<file path="config.mk">
export PLATFORM = asap7
export DESIGN_NAME = alu_shift_sequencer
export DESIGN_NICKNAME = d
export VERILOG_FILES = /design/src/rtl/alu_shift_sequencer.sv
export SDC_FILE = /design/constraint.sdc
export NUM_CORES = 1
export LEC_CHECK = 0
export ABC_AREA = 1
export BUFFER_PORTS_ARGS = -buffer_cell BUFx2_ASAP7_75t_R
export CAP_MARGIN = 10
export CORE_UTILIZATION = 32
export CORNER = TC
export CTS_BUF_LIST = BUFx4_ASAP7_75t_R
export CTS_CLUSTER_SIZE = 8
export DETAILED_ROUTE_END_ITERATION = 7
export GPL_ROUTABILITY_DRIVEN = 1
export GPL_TIMING_DRIVEN = 0
export PLACE_DENSITY = 0.62
export SLEW_MARGIN = 20
export SYNTH_ARGS = -nofsm -noshare
export SYNTH_HDL_FRONTEND = slang
export SYNTH_SLANG_ARGS = --single-unit
</file>
<file path="constraint.sdc">
# times in ps, capacitances in fF
create_clock -name CLK -period 630 [get_ports CLK]
set_input_delay 94.5 -clock CLK [delete_from_list [all_inputs] [get_ports CLK]]
set_output_delay 94.5 -clock CLK [all_outputs]
set_load 2 [all_outputs]
</file>
<file path="src/rtl/alu_shift_sequencer.sv">
`default_nettype none
// ============================================================================
// Module   : alu_shift_sequencer
// Function : Multi-cycle N-bit shifter that drives one 1-bit shift through
//            the combinational ALU on each clock, feeding the result back.
// Revision : 1.0  initial release
// ============================================================================
module alu_shift_sequencer #(
    parameter int             W      = 8,
    parameter int             AW     = 4,
    parameter int             OPW    = 5,
    parameter logic [OPW-1:0] OP_LSH = 5'h01,
    parameter logic [OPW-1:0] OP_RSH = 5'h02,
    parameter logic [OPW-1:0] OP_NOP = 5'h00
) (
    input  logic           CLK,
    input  logic           RESET_N,
    // request from control unit
    input  logic           REQ_VALID,
    output logic           REQ_READY,
    input  logic [W-1:0]   REQ_DATA,
    input  logic [AW-1:0]  REQ_AMT,
    input  logic           REQ_DIR,
    input  logic           REQ_FILL,
    // ALU (responder)
    output logic [OPW-1:0] ALU_OP,
    output logic [W-1:0]   ALU_INPUTA,
    output logic [W-1:0]   ALU_INPUTB,
    output logic           ALU_SC_IN,
    input  logic [W-1:0]   ALU_OUT,
    input  logic           ALU_SC_OUT,
    // result to consumer
    output logic           RES_VALID,
    input  logic           RES_READY,
    output logic [W-1:0]   RES_DATA,
    output logic           RES_CARRY,
    output logic           RES_ZERO,
    output logic           BUSY
);

    typedef enum logic [1:0] {
        S_IDLE  = 2'd0,
        S_SHIFT = 2'd1,
        S_DONE  = 2'd2
    } state_t;

    state_t         state_q, state_d;
    logic [W-1:0]   acc_q, acc_d;
    logic [AW-1:0]  cnt_q, cnt_d;
    logic           dir_q, dir_d;
    logic           fill_q, fill_d;
    logic           carry_q, carry_d;
    logic           req_ready_q, req_ready_d;
    logic           res_valid_q, res_valid_d;
    logic           busy_q, busy_d;
    logic           zero_q, zero_d;
    logic           w_shifting;

    always_comb begin
        state_d = state_q;
        acc_d   = acc_q;
        cnt_d   = cnt_q;
        dir_d   = dir_q;
        fill_d  = fill_q;
        carry_d = carry_q;
        case (state_q)
            S_IDLE: begin
                if (REQ_VALID) begin
                    acc_d   = REQ_DATA;
                    cnt_d   = REQ_AMT;
                    dir_d   = REQ_DIR;
                    fill_d  = REQ_FILL;
                    carry_d = 1'b0;
                    state_d = (REQ_AMT != '0) ? S_SHIFT : S_DONE;
                end
            end
            S_SHIFT: begin
                acc_d   = ALU_OUT;
                carry_d = ALU_SC_OUT;
                cnt_d   = cnt_q - AW'(1);
                if (cnt_q == AW'(1)) begin
                    state_d = S_DONE;
                end
            end
            S_DONE: begin
                if (RES_READY) begin
                    state_d = S_IDLE;
                end
            end
            default: state_d = S_IDLE;
        endcase

        // Handshake/status outputs are registered from the next state.
        req_ready_d = (state_d == S_IDLE);
        res_valid_d = (state_d == S_DONE);
        busy_d      = (state_d != S_IDLE);
        zero_d      = (acc_d == '0);
    end

    always_ff @(posedge CLK) begin
        if (!RESET_N) begin
            state_q     <= S_IDLE;
            acc_q       <= '0;
            cnt_q       <= '0;
            dir_q       <= 1'b0;
            fill_q      <= 1'b0;
            carry_q     <= 1'b0;
            req_ready_q <= 1'b1;
            res_valid_q <= 1'b0;
            busy_q      <= 1'b0;
            zero_q      <= 1'b1;
        end else begin
            state_q     <= state_d;
            acc_q       <= acc_d;
            cnt_q       <= cnt_d;
            dir_q       <= dir_d;
            fill_q      <= fill_d;
            carry_q     <= carry_d;
            req_ready_q <= req_ready_d;
            res_valid_q <= res_valid_d;
            busy_q      <= busy_d;
            zero_q      <= zero_d;
        end
    end

    // The ALU is only engaged while stepping; otherwise it sees a quiet NOP.
    assign w_shifting = (state_q == S_SHIFT);
    assign ALU_OP     = w_shifting ? (dir_q ? OP_LSH : OP_RSH) : OP_NOP;
    assign ALU_INPUTA = w_shifting ? acc_q : '0;
    assign ALU_SC_IN  = w_shifting ? fill_q : 1'b0;
    assign ALU_INPUTB = '0;

    assign REQ_READY  = req_ready_q;
    assign RES_VALID  = res_valid_q;
    assign RES_DATA   = acc_q;
    assign RES_CARRY  = carry_q;
    assign RES_ZERO   = zero_q;
    assign BUSY       = busy_q;

endmodule
`default_nettype wire
</file>
<file path="asap7_excerpts/config.mk">
# From asap7/config.mk (excerpt)
# The design's config.mk overrides what is set with ?=.
export DONT_USE_CELLS          = *x1p*_ASAP7* *xp*_ASAP7*
export DONT_USE_CELLS          += SDF* ICG*
export IO_PLACER_H             ?= M4
export IO_PLACER_V             ?= M5
export MIN_ROUTING_LAYER       ?= M2
export MIN_CLK_ROUTING_LAYER   ?= M4
export MAX_ROUTING_LAYER       ?= M7
</file>
<file path="asap7_excerpts/tech.lef">
# From asap7/lef/asap7_tech_1x_201209.lef (excerpt)
LAYER M2
  TYPE ROUTING ;
  DIRECTION HORIZONTAL ;
  WIDTH 0.018 ;
  PITCH 0.045 0.036 ;
END M2
LAYER M3
  TYPE ROUTING ;
  DIRECTION VERTICAL ;
  PITCH 0.036 ;
  WIDTH 0.018 ;
END M3
LAYER M4
  TYPE ROUTING ;
  DIRECTION HORIZONTAL ;
  PITCH 0.048 ;
  WIDTH 0.024 ;
END M4
LAYER M5
  TYPE ROUTING ;
  DIRECTION VERTICAL ;
  PITCH 0.048 ;
  WIDTH 0.024 ;
END M5
LAYER M6
  TYPE ROUTING ;
  DIRECTION HORIZONTAL ;
  PITCH 0.064 ;
  WIDTH 0.032 ;
END M6
LAYER M7
  TYPE ROUTING ;
  DIRECTION VERTICAL ;
  PITCH 0.064 ;
  WIDTH 0.032 ;
  TYPE ROUTING ;
  DIRECTION VERTICAL ;
END M7
# From asap7/lef/asap7sc7p5t_28_R_1x_220121a.lef (excerpt)
SITE asap7sc7p5t
  CLASS CORE ;
  SIZE 0.054 BY 0.270 ;
END asap7sc7p5t
</file>
<file path="asap7_excerpts/setRC.tcl">
# From asap7/setRC.tcl (excerpt)
# kohm/um and fF/um, for estimates until the routed wires are extracted.
set_layer_rc -layer M2 -resistance 4.62311E-02 -capacitance 1.84542E-01
set_layer_rc -layer M3 -resistance 3.63251E-02 -capacitance 1.53955E-01
set_layer_rc -layer M4 -resistance 2.03083E-02 -capacitance 1.89434E-01
set_layer_rc -layer M5 -resistance 1.93005E-02 -capacitance 1.71593E-01
set_layer_rc -layer M6 -resistance 1.18619E-02 -capacitance 1.76146E-01
set_layer_rc -layer M7 -resistance 1.25311E-02 -capacitance 1.47030E-01
set_wire_rc -signal -resistance 3.23151E-02 -capacitance 1.73323E-01
set_wire_rc -clock -resistance 5.13971E-02 -capacitance 1.44549E-01
</file>
<file path="asap7_excerpts/cells.lib">
/* Excerpt of the cell library that the flow read, with its values unchanged. It holds, for a
   selection of cell families, the type with the most instances after synthesis (run 1). Some cells
   of the worst setup path after synthesis (run 1) are included. Delay tables are given for some
   arcs of that path, cut to the rows and columns near its slews and loads. Units and nominal
   conditions, the same in each file, are given once. Other cells, attributes and tables are
   omitted. */
/* asap7/lib/NLDM/asap7sc7p5t_INVBUF_RVT_TT_nldm_220122.lib.gz */
library (asap7sc7p5t_INVBUF_RVT_TT_nldm_211120) {
  delay_model : table_lookup;
  capacitive_load_unit (1,ff);
  leakage_power_unit : "1pW";
  time_unit : "1ps";
  voltage_unit : "1V";
  nom_temperature : 25;
  nom_voltage : 0.7;
  operating_conditions (PVT_0P7V_25C) {
    process : 1;
    temperature : 25;
    voltage : 0.7;
  }
  lu_table_template (delay_template_7x7_x1) {
    variable_1 : input_net_transition;
    variable_2 : total_output_net_capacitance;
  }
  cell (BUFx2_ASAP7_75t_R) {
    area : 0.0729;
    pin (Y) {
      direction : output;
      function : "A";
      timing () {
        related_pin : "A";
        timing_sense : positive_unate;
        timing_type : combinational;
        cell_rise (delay_template_7x7_x1) {
          index_1 ("20, 40");
          index_2 ("2.88, 5.76");
          values ( \
            "25.515, 31.5351", \
            "31.04, 37.1229" \
          );
        }
      }
    }
    pin (A) {
      direction : input;
      capacitance : 0.534279;
    }
  }
  cell (BUFx3_ASAP7_75t_R) {
    area : 0.08748;
    pin (Y) {
      direction : output;
      function : "A";
      timing () {
        related_pin : "A";
        timing_sense : positive_unate;
        timing_type : combinational;
        cell_rise (delay_template_7x7_x1) {
          index_1 ("40, 80, 160");
          index_2 ("5.76, 11.52");
          values ( \
            "32.3295, 40.228", \
            "39.5581, 47.4627", \
            "49.3642, 57.2867" \
          );
        }
      }
    }
    pin (A) {
      direction : input;
      capacitance : 0.62959;
    }
  }
  cell (INVx1_ASAP7_75t_R) {
    area : 0.04374;
    leakage_power () {
      value : 51.1588;
    }
    pin (Y) {
      direction : output;
      function : "!A";
    }
    pin (A) {
      direction : input;
      capacitance : 0.619928;
    }
  }
}
/* asap7/lib/NLDM/asap7sc7p5t_SEQ_RVT_TT_nldm_220123.lib */
library (asap7sc7p5t_SEQ_RVT_TT_nldm_220123) {
  lu_table_template (delay_template_7x7) {
    variable_1 : input_net_transition;
    variable_2 : total_output_net_capacitance;
  }
  cell (DFFHQNx1_ASAP7_75t_R) {
    area : 0.2916;
    leakage_power () {
      value : 229.737;
    }
    pin (QN) {
      direction : output;
      function : "IQN";
      timing () {
        related_pin : "CLK";
        timing_sense : non_unate;
        timing_type : rising_edge;
        cell_rise (delay_template_7x7) {
          index_1 ("5, 10, 20");
          index_2 ("2.88, 5.76");
          values ( \
            "59.6949, 73.0025", \
            "61.4278, 74.7336", \
            "64.6866, 77.9935" \
          );
        }
      }
    }
    pin (CLK) {
      direction : input;
      capacitance : 0.474736;
    }
    pin (D) {
      direction : input;
      capacitance : 0.558822;
    }
    ff (IQN,IQNN) {
      clocked_on : "CLK";
      next_state : "!D";
    }
  }
}
/* asap7/lib/NLDM/asap7sc7p5t_SIMPLE_RVT_TT_nldm_211120.lib.gz */
library (asap7sc7p5t_SIMPLE_RVT_TT_nldm_211120) {
  lu_table_template (delay_template_7x7_x1) {
    variable_1 : input_net_transition;
    variable_2 : total_output_net_capacitance;
  }
  cell (AND2x2_ASAP7_75t_R) {
    area : 0.08748;
    leakage_power () {
      value : 149.786;
    }
    pin (Y) {
      direction : output;
      function : "(A * B)";
    }
    pin (A) {
      direction : input;
      capacitance : 0.483326;
    }
    pin (B) {
      direction : input;
      capacitance : 0.526322;
    }
  }
  cell (AND3x1_ASAP7_75t_R) {
    area : 0.08748;
    pin (Y) {
      direction : output;
      function : "(A * B * C)";
      timing () {
        related_pin : "C";
        timing_sense : positive_unate;
        timing_type : combinational;
        cell_rise (delay_template_7x7_x1) {
          index_1 ("20, 40, 80");
          index_2 ("1.44, 2.88");
          values ( \
            "29.7683, 36.2138", \
            "32.7618, 39.3041", \
            "37.2865, 43.9505" \
          );
        }
      }
    }
    pin (A) {
      direction : input;
      capacitance : 0.589755;
    }
    pin (B) {
      direction : input;
      capacitance : 0.553015;
    }
    pin (C) {
      direction : input;
      capacitance : 0.55229;
    }
  }
  cell (NAND2x1_ASAP7_75t_R) {
    area : 0.08748;
    leakage_power () {
      value : 91.2355;
    }
    pin (Y) {
      direction : output;
      function : "(!A) + (!B)";
    }
    pin (A) {
      direction : input;
      capacitance : 0.990183;
    }
    pin (B) {
      direction : input;
      capacitance : 0.990331;
    }
  }
  cell (NOR2x1_ASAP7_75t_R) {
    area : 0.08748;
    leakage_power () {
      value : 82.0628;
    }
    pin (Y) {
      direction : output;
      function : "(!A * !B)";
    }
    pin (A) {
      direction : input;
      capacitance : 1.00136;
    }
    pin (B) {
      direction : input;
      capacitance : 1.01718;
    }
  }
}
</file>
Word-level counts from Yosys, hierarchy flattened
Cells that the tools add are included.
Widths: inputs -> output; s select.

cells by class
  add/sub/neg operators = 1
  eq/ne operators = 5
  muxes and demuxes = 15
  reduce and logical (&&, ||, !) cells = 8

operators by type and width
  kind                 number
  $mux 8               2
  $pmux 8 s2           1
  $mux 2               6
  $logic_not 8->1      1
  $pmux 4 s2           1
  $pmux 2 s3           1
  $eq 2x2->1 const B   2
  $eq 4x1->1 const B   1
  $logic_not 2->1      2
  $mux 4               1
  $reduce_and 2->1     2
  $reduce_bool 2->1    2
  $reduce_bool 4->1    1
  $sub 4x1->4 const B  1
  $eq 2x1->1 const B   1
  $mux 1               2
  $ne 2x2->1 const B   1
  $pmux 1 s2           1

storage, ports and cells
  bits in registers = 21
  input bits = 27
  output and inout port bits = 35
  word-level logic and storage cells = 39

Logic depth before layout (Yosys ltp)
Gate-level depths: netlist (run 1).

  depth in word-level cells = 5
  mapped depth = 8
  gate-level depth less buffers = 7

Worst setup path before layout (run 1)
No wires, ideal clock.

  path type = reg-to-output
  from = register, netlist name RES_VALID
  to = output ALU_INPUTA[0]
  arrival time = 177.7 ps
  path slack = 357.8 ps
  stages on the path, launching flop included = 4
  cell sequence = DFFHQNx1 > BUFx3 > BUFx2 > AND3x1

RTL lines
  element           line  text
  end: declaration  27    output logic [W-1:0] ALU_INPUTA,

Cells and area after synthesis (run 1), for the excerpt's cell types
instances and area
  library cell                   number  area (um2)
  NOR2x1                         26      2.274
  INVx1                          21      0.919
  DFFHQNx1                       20      5.832
  AND2x2                         20      1.750
  AND3x1                         15      1.312
  NAND2x1                        15      1.312
  BUFx2                          14      1.021
  BUFx3                          3       0.262
  types not in the excerpt (16)  49      5.584
  total                          183     20.266

Worst setup path after synthesis (run 1), arc by arc
No wires, ideal clock.

start of the path
  path type = reg-to-output
  launch clock arrival = 0.0 ps

arcs
  library cell  pins       transitions   slew at the input (ps)  fanout  load (fF)  cell delay (ps)
  DFFHQNx1      CLK -> QN  rise -> rise  0.0                     6       5.55       70.3
  BUFx3         A -> Y     rise -> rise  59.0                    10      8.75       39.9
  BUFx2         A -> Y     rise -> rise  30.6                    10      5.52       34.0
  AND3x1        C -> Y     rise -> rise  28.2                    1       2.00       33.5

end of the path
  arrival time = 177.7 ps
  data required time = 535.5 ps
  path slack = 357.8 ps

==> reports/results.md, run 1 <==
* **sink count of the clock tree** 20
* **worst slew slack as a fraction of its limit** 79.3%
* **post-synth top area cell** DFFHQNx1_ASAP7_75t_R
* **final cycle utilization of the critical path** 57.6%
* **Total GRT Usage** 5.56%
* **Seq pwr share** 42.5%
* **routed length on M4** 37 um
* **number of rows in the core area** 29
* **Reg clk slew, reported paths** 22 ps
* **number of iterations in the first detailed-routing pass** 2
* **vias in the first global route** 1554
* **number of maximum-capacitance constraint violations** 0
* **most used cell along the critical path** BUFx2_ASAP7_75t_R
* **combined area of all synthesized cells** 20.3 um2
* **Max Used Layer** M5
* **setup repair after global routing missed its margin** no
* **total die area** 99.2 um2
* **io pins** 62
* **Peak Freq** 2760 MHz
* **Syn-to-layout area delta** 29.6%
* **number of register bits inferred by synthesis** 20
* **sequential-to-total area share from yosys stat** 28.8%
* **first-pass GRT wire length** 700 um
* **Post CTS Setup Buffer Count** 0
* **top area cells in the synthesized netlist** DFFHQNx1_ASAP7_75t_R, NOR2x1_ASAP7_75t_R, AND2x2_ASAP7_75t_R
* **Cells after Synth** 183
* **PwrDens** 4160 nW/um2
* **most frequently used cell type in the post-synthesis netlist** NOR2x1_ASAP7_75t_R
* **launching element type of the critical path** flip-flop
* **fin crit period** 363 ps
* **largest net degree at the start of global routing** 11
* **fraction of power consumed by the clock network** 18.1%
* **H-tree levels** 1
* **result of the run** finished clean
* **switching power** 0.0382 mW
* **wire length the detailed router placed on M2** 179 um
* **Setup Slack @ Placement** 325 ps
* **Port-buffer cells** 49
* **distinct cell type count after synthesis** 24
* **measured slew at the worst slew-check pin** 66.2 ps
* **number of gates given a new drive strength after cts** 0
* **syn_area_per_cell** 0.111 um2
* **critical path endpoint category** primary output
* **critical path's largest stage delay** 80 ps
* **worst-skew pair later-pin latency** 52 ps
* **kind of cell adding the most delay to the critical path** buffers and inverters
* **Routed WL per cell** 1.45 um
* **most instantiated cells after synthesis** NOR2x1_ASAP7_75t_R, INVx1_ASAP7_75t_R, AND2x2_ASAP7_75t_R, DFFHQNx1_ASAP7_75t_R
* **Hold WC Path Type** in2reg
* **effective utilization at floorplan** 32.8%
* **largest fanout on the critical path** 10
* **Crit-path slowest cell** DFFHQNx1_ASAP7_75t_R
* **Final Skew** 2.30 ps
* **DRC violation total after the first TritonRoute iteration** 13
* **Sw Ratio** 34.9%
* **total inserted antenna cells** 0
* **total length of routed wires** 440 um
* **largest buffer count on any clock path** 2
* **leakage power figure** 22.9 nW
* **worst hold slack** 64.5 ps
* **summed area of non-filler cells in the final layout** 26.3 um2
* **synthesis warning total** 1
* **overall overflow remaining after global route** 0
* **fraction of final layout cells with drive strength greater than 1** 42.4%
* **clock root cell** BUFx4_ASAP7_75t_R
* **Crit Path Class** reg2out
* **hold-fix buffer count after cts** 0
* **residual DRC count** 0
* **Core Footprint** 61.7 um2
* **number of buffers and inverters on the critical path** 3
* **Final Max Tran Viols** 0
* **gpl congestion** 0.537
* **horizontal die dimension** 9.96 um
* **combinational group share of total power** 39.4%
* **async set-reset flop share out of synthesis** 0%
* **internal power summed over all cells** 0.0711 mW
* **data arrival at the endpoint of the critical path** 268 ps
* **setup ws final** 267 ps
* **mean number of vias per cell** 5.18
* **worst path cell trace** BUFx3, BUFx2, AND3x1, BUFx2
* **height of the die** 9.96 um
* **clock tree from TritonCTS** built
* **TritonCTS Buffers** 3
* **number of nets in the final layout** 274
* **Routed Antenna Nets** 0
* **Peak VDD IR** 0.937 mV
* **M3 wire length** 190 um
* **Synth top area share** 28.8%
* **most used flip-flop cell after synthesis** DFFHQNx1_ASAP7_75t_R
* **half-perimeter wire length after detailed placement** 363 um
* **number of endpoints with negative hold slack in the final report** 0
* **dpl cell area** 26.0 um2
* **via count of the routed design** 1569
* **Total Neg Setup Slack** 0 ps
* **final count of negative-setup-slack endpoints** 0
* **required time reported for the critical path endpoint** 536 ps
-- logic make-up (layout without fill, tap and decap cells) --
group / Yosys count / count (layout) / share of synthesized area, %
buffers and inverters: 43 / 95 / 13.7
flip-flops: 20 / 20 / 28.8
XOR/XNOR: 1 / 1 / 0.791
AO/OA/AOI/OAI: 38 / 38 / 21.4
AND/OR/NAND/NOR: 80 / 80 / 35.2
other: 1 / 11 / 0.216
-- layer usage --
layer  vias up  track usage, %
M2         758            12.4
M3          94            9.95
M6           0               0
M5           0            3.19
M7           -               0
M4          39            1.78
M1         678               -
-- power by group through the flow --
| stage | combinational [mW] | sequential, mW | clock [mW] |
|---|---|---|---|
| 2_1_floorplan | 0.0338 | 0.0475 | 0 |
| 3_3_place_gp | 0.0433 | 0.0479 | 0 |
| 3_5_place_dp | 0.0434 | 0.0479 | 0 |
| 4_1_cts | 0.0435 | 0.0464 | 0.0202 |
| 5_1_grt | 0.0454 | 0.0467 | 0.0214 |
| 6_report | 0.0431 | 0.0464 | 0.0198 |
-- cell usage in the layout (no fill, tap or decap), types with 2 or more instances in the layout --
cell,n
OAI21x1_ASAP7_75t_R,13
BUFx4_ASAP7_75t_R,3
NOR2x1_ASAP7_75t_R,26
AOI22x1_ASAP7_75t_R,2
OA21x2_ASAP7_75t_R,5
AOI21x1_ASAP7_75t_R,13
BUFx2_ASAP7_75t_R,63
INVx1_ASAP7_75t_R,21
AND3x1_ASAP7_75t_R,15
NAND2x1_ASAP7_75t_R,15
DFFHQNx1_ASAP7_75t_R,20
AND2x2_ASAP7_75t_R,20
BUFx3_ASAP7_75t_R,3
TIELOx1_ASAP7_75t_R,11
OA211x2_ASAP7_75t_R,2
AO21x1_ASAP7_75t_R,3
BUFx6f_ASAP7_75t_R,2
-- final timing paths --
kind,endpoint,from,slack [ps],depth (start not counted)
setup / recovery,ALU_INPUTA[0],RES_VALID,267,4
hold / removal,dir_q,REQ_DIR,65,2
setup reg to reg,cnt_q[3],RES_VALID,400,6
hold reg to reg,cnt_q[2],cnt_q[2],76,3
-- stage by stage --
step | cells | total power [mW] | util (%)
floorplan | 193 | 0.0813 | -
global placement | 300 | 0.0912 | 42.1
detailed placement | 300 | 0.0913 | 42.1
CTS | 303 | 0.110 | 42.6
global route | 303 | 0.114 | 42.6
finish | 303 | 0.109 | 42.6
-- flip-flops by register name, indices dropped and copies added (netlist names) --
signal	count
REQ_READY	1
RES_CARRY	1
RES_DATA	8
RES_ZERO	1
state_q	1
RES_VALID	1
cnt_q	4
dir_q	1
BUSY	1
fill_q	1
-- worst reg2reg max path, stage delays in order, from the launching register on --
cell	delay, ps
DFFHQNx1_ASAP7_75t_R	78
INVx4_ASAP7_75t_R	18
NOR2x2_ASAP7_75t_R	22
BUFx6f_ASAP7_75t_R	33
NAND2x1_ASAP7_75t_R	22
AND3x1_ASAP7_75t_R	27
OA21x2_ASAP7_75t_R	21
-- layout make-up --
class                      count  area, um2
sequential                    20       5.83
inverter                      23       1.08
tap                           58       1.69
fill                         370       35.5
clock buffer                   3      0.306
multi-input combinational    119       11.6
timing repair buffer          49       3.57
tie                           11      0.481
buffer                        20       1.69
No activity file was read; power rests on OpenSTA's default activity.
==> inputs of run 2 (changes only) <==
--- a/config.mk
+++ b/config.mk
@@ -5,7 +5,7 @@
 export SDC_FILE = /design/constraint.sdc
 export NUM_CORES = 1
 export LEC_CHECK = 0
-export ABC_AREA = 1
+export ABC_AREA = 0
 export BUFFER_PORTS_ARGS = -buffer_cell BUFx2_ASAP7_75t_R
 export CAP_MARGIN = 10
 export CORE_UTILIZATION = 32
@@ -15,7 +15,7 @@
 export DETAILED_ROUTE_END_ITERATION = 7
 export GPL_ROUTABILITY_DRIVEN = 1
 export GPL_TIMING_DRIVEN = 0
-export PLACE_DENSITY = 0.62
+export PLACE_DENSITY = 0.64
 export SLEW_MARGIN = 20
 export SYNTH_ARGS = -nofsm -noshare
 export SYNTH_HDL_FRONTEND = slang
==> constraint.sdc (replaced) <==
# times in ps, capacitances in fF
create_clock -name CLK -period 370 [get_ports CLK]
set_input_delay 55.5 -clock CLK [delete_from_list [all_inputs] [get_ports CLK]]
set_output_delay 55.5 -clock CLK [all_outputs]
set_load 2 [all_outputs]
==> run 2 against run 1 <==
Via count decreased by 8.5%. Hold slack got worse by 32 ps. Synthesized area down 14%. Core utilization rose by 3.0 points. Clock skew barely moved. Sequential cell count did not move. Register-to-register slack got worse by 290 ps. Critical endpoint is now ALU_INPUTA[1]. Critical path depth did not move. Highest routed layer unchanged. First-iteration DRC count grew 38%. Critical path type unchanged.
==> reports/results.md, run 2 <==
* **Peak Freq** 3340 MHz
* **adder-cell share of the synthesized area** 0%
* **overall overflow remaining after global route** 0
* **syn_area_per_cell** 0.116 um2
* **number of flip-flops in the largest register** 8
* **routed length on M4** 43 um
* **most used flip-flop cell after synthesis** DFFHQNx1_ASAP7_75t_R
* **effective utilization at floorplan** 33.9%
* **footprint of the multi-input gates** 8.68 um2
* **Sw Ratio** 31.3%
* **share of the synthesized area in compound gates (AO/OA/AOI/OAI)** 19.1%
* **fraction of power consumed by the clock network** 20.3%
* **leakage power figure** 21.0 nW
* **H-tree levels** 1
* **worst-skew pair later-pin latency** 52 ps
* **internal power summed over all cells** 0.123 mW
* **Peak VDD IR** 1.94 mV
* **DRC violation total after the first TritonRoute iteration** 18
* **residual DRC count** 0
* **horizontal die dimension** 9.36 um
* **Reg area** 5.83 um2
* **number of maximum-capacitance constraint violations** 0
* **Syn-to-layout area delta** 34.5%
* **post-layout power** 0.179 mW
* **worst slew slack as a fraction of its limit** 79.0%
* **total die area** 87.7 um2
* **Total GRT Usage** 5.64%
* **most common library cell in the layout ignoring fill and taps** BUFx2_ASAP7_75t_R
* **Seq pwr share** 43.7%
* **Hold WC Path Type** in2reg
* **Post CTS Setup Buffer Count** 0
* **area share of xor/xnor cells in the synthesized design** 0%
* **largest buffer count on any clock path** 2
* **mean number of vias per cell** 5.42
* **most instantiated cells after synthesis** DFFHQNx1_ASAP7_75t_R, BUFx2_ASAP7_75t_R, INVx1_ASAP7_75t_R
* **vias in the first global route** 1331
* **required time reported for the critical path endpoint** 315 ps
* **top area cells in the synthesized netlist** DFFHQNx1_ASAP7_75t_R, OR3x1_ASAP7_75t_R, OA211x2_ASAP7_75t_R
* **critical path endpoint category** primary output
* **commonest cells after routing, fill and taps aside** BUFx2_ASAP7_75t_R, DFFHQNx1_ASAP7_75t_R, INVx1_ASAP7_75t_R, OR3x1_ASAP7_75t_R
* **measured slew at the worst slew-check pin** 67.2 ps
* **number of gates given a new drive strength after cts** 0
* **gpl congestion** 0.493
* **synthesis warning total** 1
* **post-synthesis share of cell area spent on and, or, nand and nor gates** 30.9%
* **M3 wire length** 162 um
* **result of the run** finished clean
* **half-perimeter wire length after detailed placement** 313 um
* **total inserted antenna cells** 0
* **clock root cell** BUFx4_ASAP7_75t_R
* **clock tree from TritonCTS** built
* **first-pass GRT wire length** 623 um
* **sequential-to-total area share from yosys stat** 33.6%
* **wire length the detailed router placed on M2** 162 um
* **Reg clk slew, reported paths** 23 ps
* **combinational group share of total power** 36.0%
* **fin crit period** 300 ps
* **final core utilization** 45.6%
* **hold-fix buffer count after cts** 0
* **data arrival at the endpoint of the critical path** 244 ps
* **Synth top area share** 33.6%
* **most frequently used cell type in the post-synthesis netlist** DFFHQNx1_ASAP7_75t_R
* **Final Skew** 2.32 ps
* **PwrDens** 7670 nW/um2
* **Routed WL per cell** 1.48 um
* **async set-reset flop share out of synthesis** 0%
* **total length of routed wires** 392 um
* **largest fanout on the critical path** 10
* **largest net degree at the start of global routing** 13
* **setup repair after global routing missed its margin** no
* **switching power** 0.0559 mW
* **fraction of final layout cells with drive strength greater than 1** 50.7%
* **Cells after Synth** 149
* **combined area of all synthesized cells** 17.4 um2
* **post-synth top area cell** DFFHQNx1_ASAP7_75t_R
* **dominant combinational cell family by area after synthesis** simple AND/OR/NAND/NOR gates
* **sink count of the clock tree** 20
* **launching element type of the critical path** flip-flop
* **final cycle utilization of the critical path** 81.0%
* **number of register bits inferred by synthesis** 20
* **Final Max Tran Viols** 0
* **Core Footprint** 51.2 um2
* **number of rows in the core area** 26
* **TritonCTS Buffers** 3
* **number of iterations in the first detailed-routing pass** 2
* **worst hold slack** 33.0 ps
* **number of nets in the final layout** 241
* **Port-buffer cells** 50
* **Total Neg Setup Slack** 0 ps
* **final count of negative-setup-slack endpoints** 0
* **number of endpoints with negative hold slack in the final report** 0
* **height of the die** 9.36 um
* **# fillers** 287
* **io pins** 62
* **distinct cell type count after synthesis** 26
* **Routed Antenna Nets** 0
* **Crit Path Class** reg2out
* **via count of the routed design** 1435
[run 2: changes by cell type in the layout (fill, tap and decap cells not counted), sizes merged, moves of 2 or more]
cell	change
AND2	-7
NOR2	-19
INV	-3
AND3	-2
OR3	+15
AOI21	-12
OA211	+9
OAI21	-11
AO221	+2
NAND2	-11
OR4	+2
AOI22	-2
[run 2: worst paths after layout]
check	start	to	slack, ps	cells past startpoint
worst max-delay path	state_q[0]	ALU_INPUTA[1]	70	4
worst min-delay path	REQ_FILL	fill_q	33	2
worst max register to register	state_q[0]	RES_ZERO	106	5
worst min register to register	cnt_q[3]	cnt_q[3]	76	2
[run 2: cells by family after synthesis]
logic type	count (synthesis)
and+or+nand+nor	60
buffers and inverters	39
AOI/OAI and AO/OA	29
other	1
DFF	20
[run 2: per-layer routing]
layer | global-route usage [%] | up-vias | part of all wire (%)
M1 | - | 608 | -
M2 | 12.8 | 707 | 41
M3 | 9.68 | 90 | 41
M4 | 2.72 | 30 | 11
M5 | 2.59 | 0 | 6.1
M6 | 0 | 0 | 0
M7 | 0 | - | 0
[run 2: area by class of cell]
| class | count | share of cell area [%] |
|---|---|---|
| Clock inverter | 1 | 0.313 |
| Sequential cell | 20 | 25.0 |
| Tap cell | 52 | 6.50 |
| Timing Repair Buffer | 50 | 15.6 |
| Clock buffer | 3 | 1.31 |
| Inverter | 19 | 4.06 |
| Tie cell | 11 | 2.06 |
| Buffer | 20 | 7.94 |
| Multi-Input combinational cell | 89 | 37.2 |
[run 2: power groups by stage]
stage	Sequential, mW	Clock (mW)	Combinational (mW)
finish	0.0782	0.0362	0.0645
detailed placement	0.0808	0	0.0647
global route	0.0786	0.0395	0.0679
floorplan	0.0803	0	0.0482
CTS	0.0782	0.0371	0.0649
global placement	0.0807	0	0.0646
[run 2: worst max-delay path, stage by stage, from the launching register on]
cell,delay [ps]
DFFHQNx1_ASAP7_75t_R,78
INVx2_ASAP7_75t_R,23
BUFx2_ASAP7_75t_R,38
AND3x1_ASAP7_75t_R,30
BUFx2_ASAP7_75t_R,22
[run 2: stage by stage]
step                std cells  setup slack (ps)  area [um2]
floorplan                 159               118        17.8
global placement          261               106        22.9
detailed placement        261               104        22.9
CTS                       265              68.5        23.3
global route              265              60.2        23.3
finish                    265              70.4        23.3
==> inputs of run 3 (changes only) <==
==> constraint.sdc (replaced) <==
# times in ps, capacitances in fF
create_clock -name CLK -period 280 [get_ports CLK]
set_input_delay 42 -clock CLK [delete_from_list [all_inputs] [get_ports CLK]]
set_output_delay 42 -clock CLK [all_outputs]
set_load 2 [all_outputs]
==> run 3 against run 2 <==
Sequential cell count unchanged. Routed wire length increased by 0.51%. Sequential share of layout area decreased by 0.14 points. Register-to-register slack got worse by 87 ps. Clock skew increased by 0.13 ps. Critical path type unchanged. Largest power group unchanged.
==> reports/results.md, run 3 (synthesized netlist as in run 2, its figures left out) <==
* **Total GRT Usage** 5.71%
* **launch point of the critical path** RES_VALID
* **clock tree from TritonCTS** built
* **Core Footprint** 51.2 um2
* **data arrival at the endpoint of the critical path** 227 ps
* **Peak VDD IR** 2.58 mV
* **sink count of the clock tree** 20
* **half-perimeter wire length after detailed placement** 313 um
* **Final Skew** 2.46 ps
* **end of the critical path** ALU_INPUTA[1]
* **setup repair after global routing missed its margin** no
* **measured slew at the worst slew-check pin** 57.0 ps
* **leakage power figure** 21.3 nW
* **total inserted antenna cells** 0
* **required time reported for the critical path endpoint** 238 ps
* **Final Max Tran Viols** 0
* **final non-filler cell total** 267
* **routed length on M4** 42 um
* **wire length the detailed router placed on M2** 162 um
* **fin crit period** 269 ps
* **PwrDens** 10100 nW/um2
* **result of the run** finished clean
* **Crit Path Class** reg2out
* **final count of negative-setup-slack endpoints** 0
* **Reg clk slew, reported paths** 23 ps
* **number of rows in the core area** 26
* **clock root cell** BUFx4_ASAP7_75t_R
* **worst slew slack as a fraction of its limit** 82.2%
* **number of flip-flops in the largest register** 8
* **number of stages on the worst hold path** 2
* **vias in the first global route** 1351
* **Routed WL per cell** 1.48 um
* **Port-buffer cells** 50
* **largest net degree at the start of global routing** 13
* **FF-to-FF path depth** 7
* **end of the worst register-to-register path** RES_ZERO
* **final core utilization** 46.0%
* **Routed Antenna Nets** 0
* **hold-fix buffer count after cts** 0
* **worst-skew pair later-pin latency** 52 ps
* **largest buffer count on any clock path** 2
* **horizontal die dimension** 9.36 um
* **total length of routed wires** 394 um
* **critical path endpoint category** primary output
* **final cycle utilization of the critical path** 96.1%
* **launching element type of the critical path** flip-flop
* **gpl congestion** 0.493
* **commonest cells after routing, fill and taps aside** BUFx2_ASAP7_75t_R, DFFHQNx1_ASAP7_75t_R, INVx1_ASAP7_75t_R, OR3x1_ASAP7_75t_R
* **residual DRC count** 0
* **effective utilization at floorplan** 33.9%
* **M3 wire length** 165 um
* **dpl cell area** 22.9 um2
* **summed area of non-filler cells in the final layout** 23.5 um2
* **largest fanout on the critical path** 10
* **Hold WC Path Type** in2reg
* **placed instance count** 261
* **mean number of vias per cell** 5.40
* **total die area** 87.7 um2
* **Total Neg Setup Slack** 0 ps
* **# fillers** 292
* **height of the die** 9.36 um
* **Peak Freq** 3720 MHz
* **Worst R2R Start** state_q[0]
* **io pins** 62
* **setup slack, reg-to-reg** 19 ps
* **H-tree levels** 1
* **Syn-to-layout area delta** 35.5%
* **number of maximum-capacitance constraint violations** 0
* **number of iterations in the first detailed-routing pass** 2
* **first-pass GRT wire length** 631 um
* **most common library cell in the layout ignoring fill and taps** BUFx2_ASAP7_75t_R
* **DRC violation total after the first TritonRoute iteration** 18
* **overall overflow remaining after global route** 0
* **fraction of final layout cells with drive strength greater than 1** 51.6%
* **number of endpoints with negative hold slack in the final report** 0
* **TritonCTS Buffers** 3
* **worst hold slack** 19.5 ps
* **number of nets in the final layout** 243
* **via count of the routed design** 1442
[run 3: what timing repair did]
item / CTS / global route
gates resized for setup: 1 / 0
setup buffers: 2 / 0
setup endpoints to repair: 9 / 0
[run 3: final cells by class]
cell class	count	area, um2	area share, %
tap	52	1.52	6.45
timing repair buffer	52	3.82	16.2
clock inverter	1	0.0729	0.310
buffer	20	1.85	7.87
tie	11	0.481	2.05
multi-input combinational	89	8.68	36.9
sequential	20	5.85	24.9
inverter	19	0.948	4.03
clock buffer	3	0.306	1.30
[run 3: where the power goes]
part	switching (mW)	internal, mW	total, mW
combinational	0.0414	0.0459	0.0874
sequential	0.00589	0.0968	0.103
clock	0.0271	0.0209	0.0480
[run 3: critical path, cell delays in order, from the launching register on]
cell                  delay [ps]
DFFHQNx1_ASAP7_75t_R          63
BUFx12f_ASAP7_75t_R           25
BUFx2_ASAP7_75t_R             34
AND3x1_ASAP7_75t_R            29
BUFx2_ASAP7_75t_R             22
[run 3: metal layers]
metal  up-vias  global-route usage (%)  share of wire (%)
M4          30                    2.72                 11
M5           0                    2.59                6.1
M1         612                       -                  -
M3          87                    9.86                 42
M7           -                       0                  0
M6           0                       0                  0
M2         713                    12.9                 41
[run 3: worst min path at each step]
| stage | end | from | slack, ps |
|---|---|---|---|
| after floorplan | RES_CARRY | RESET_N | 49 |
| after global placement | cnt_q[3] | cnt_q[3] | 77 |
| after detailed placement | cnt_q[3] | cnt_q[3] | 77 |
| after CTS | fill_q | REQ_FILL | 19 |
| after global routing | fill_q | REQ_FILL | 18 |
| final | fill_q | REQ_FILL | 20 |
[run 3: per-stage QoR]
stage                     power, mW  setup WS [ps]
final                         0.238           11.0
after global routing          0.247           2.61
after CTS                     0.240           9.69
after detailed placement      0.192           13.7
after global placement        0.192           15.7
after floorplan               0.170           27.6
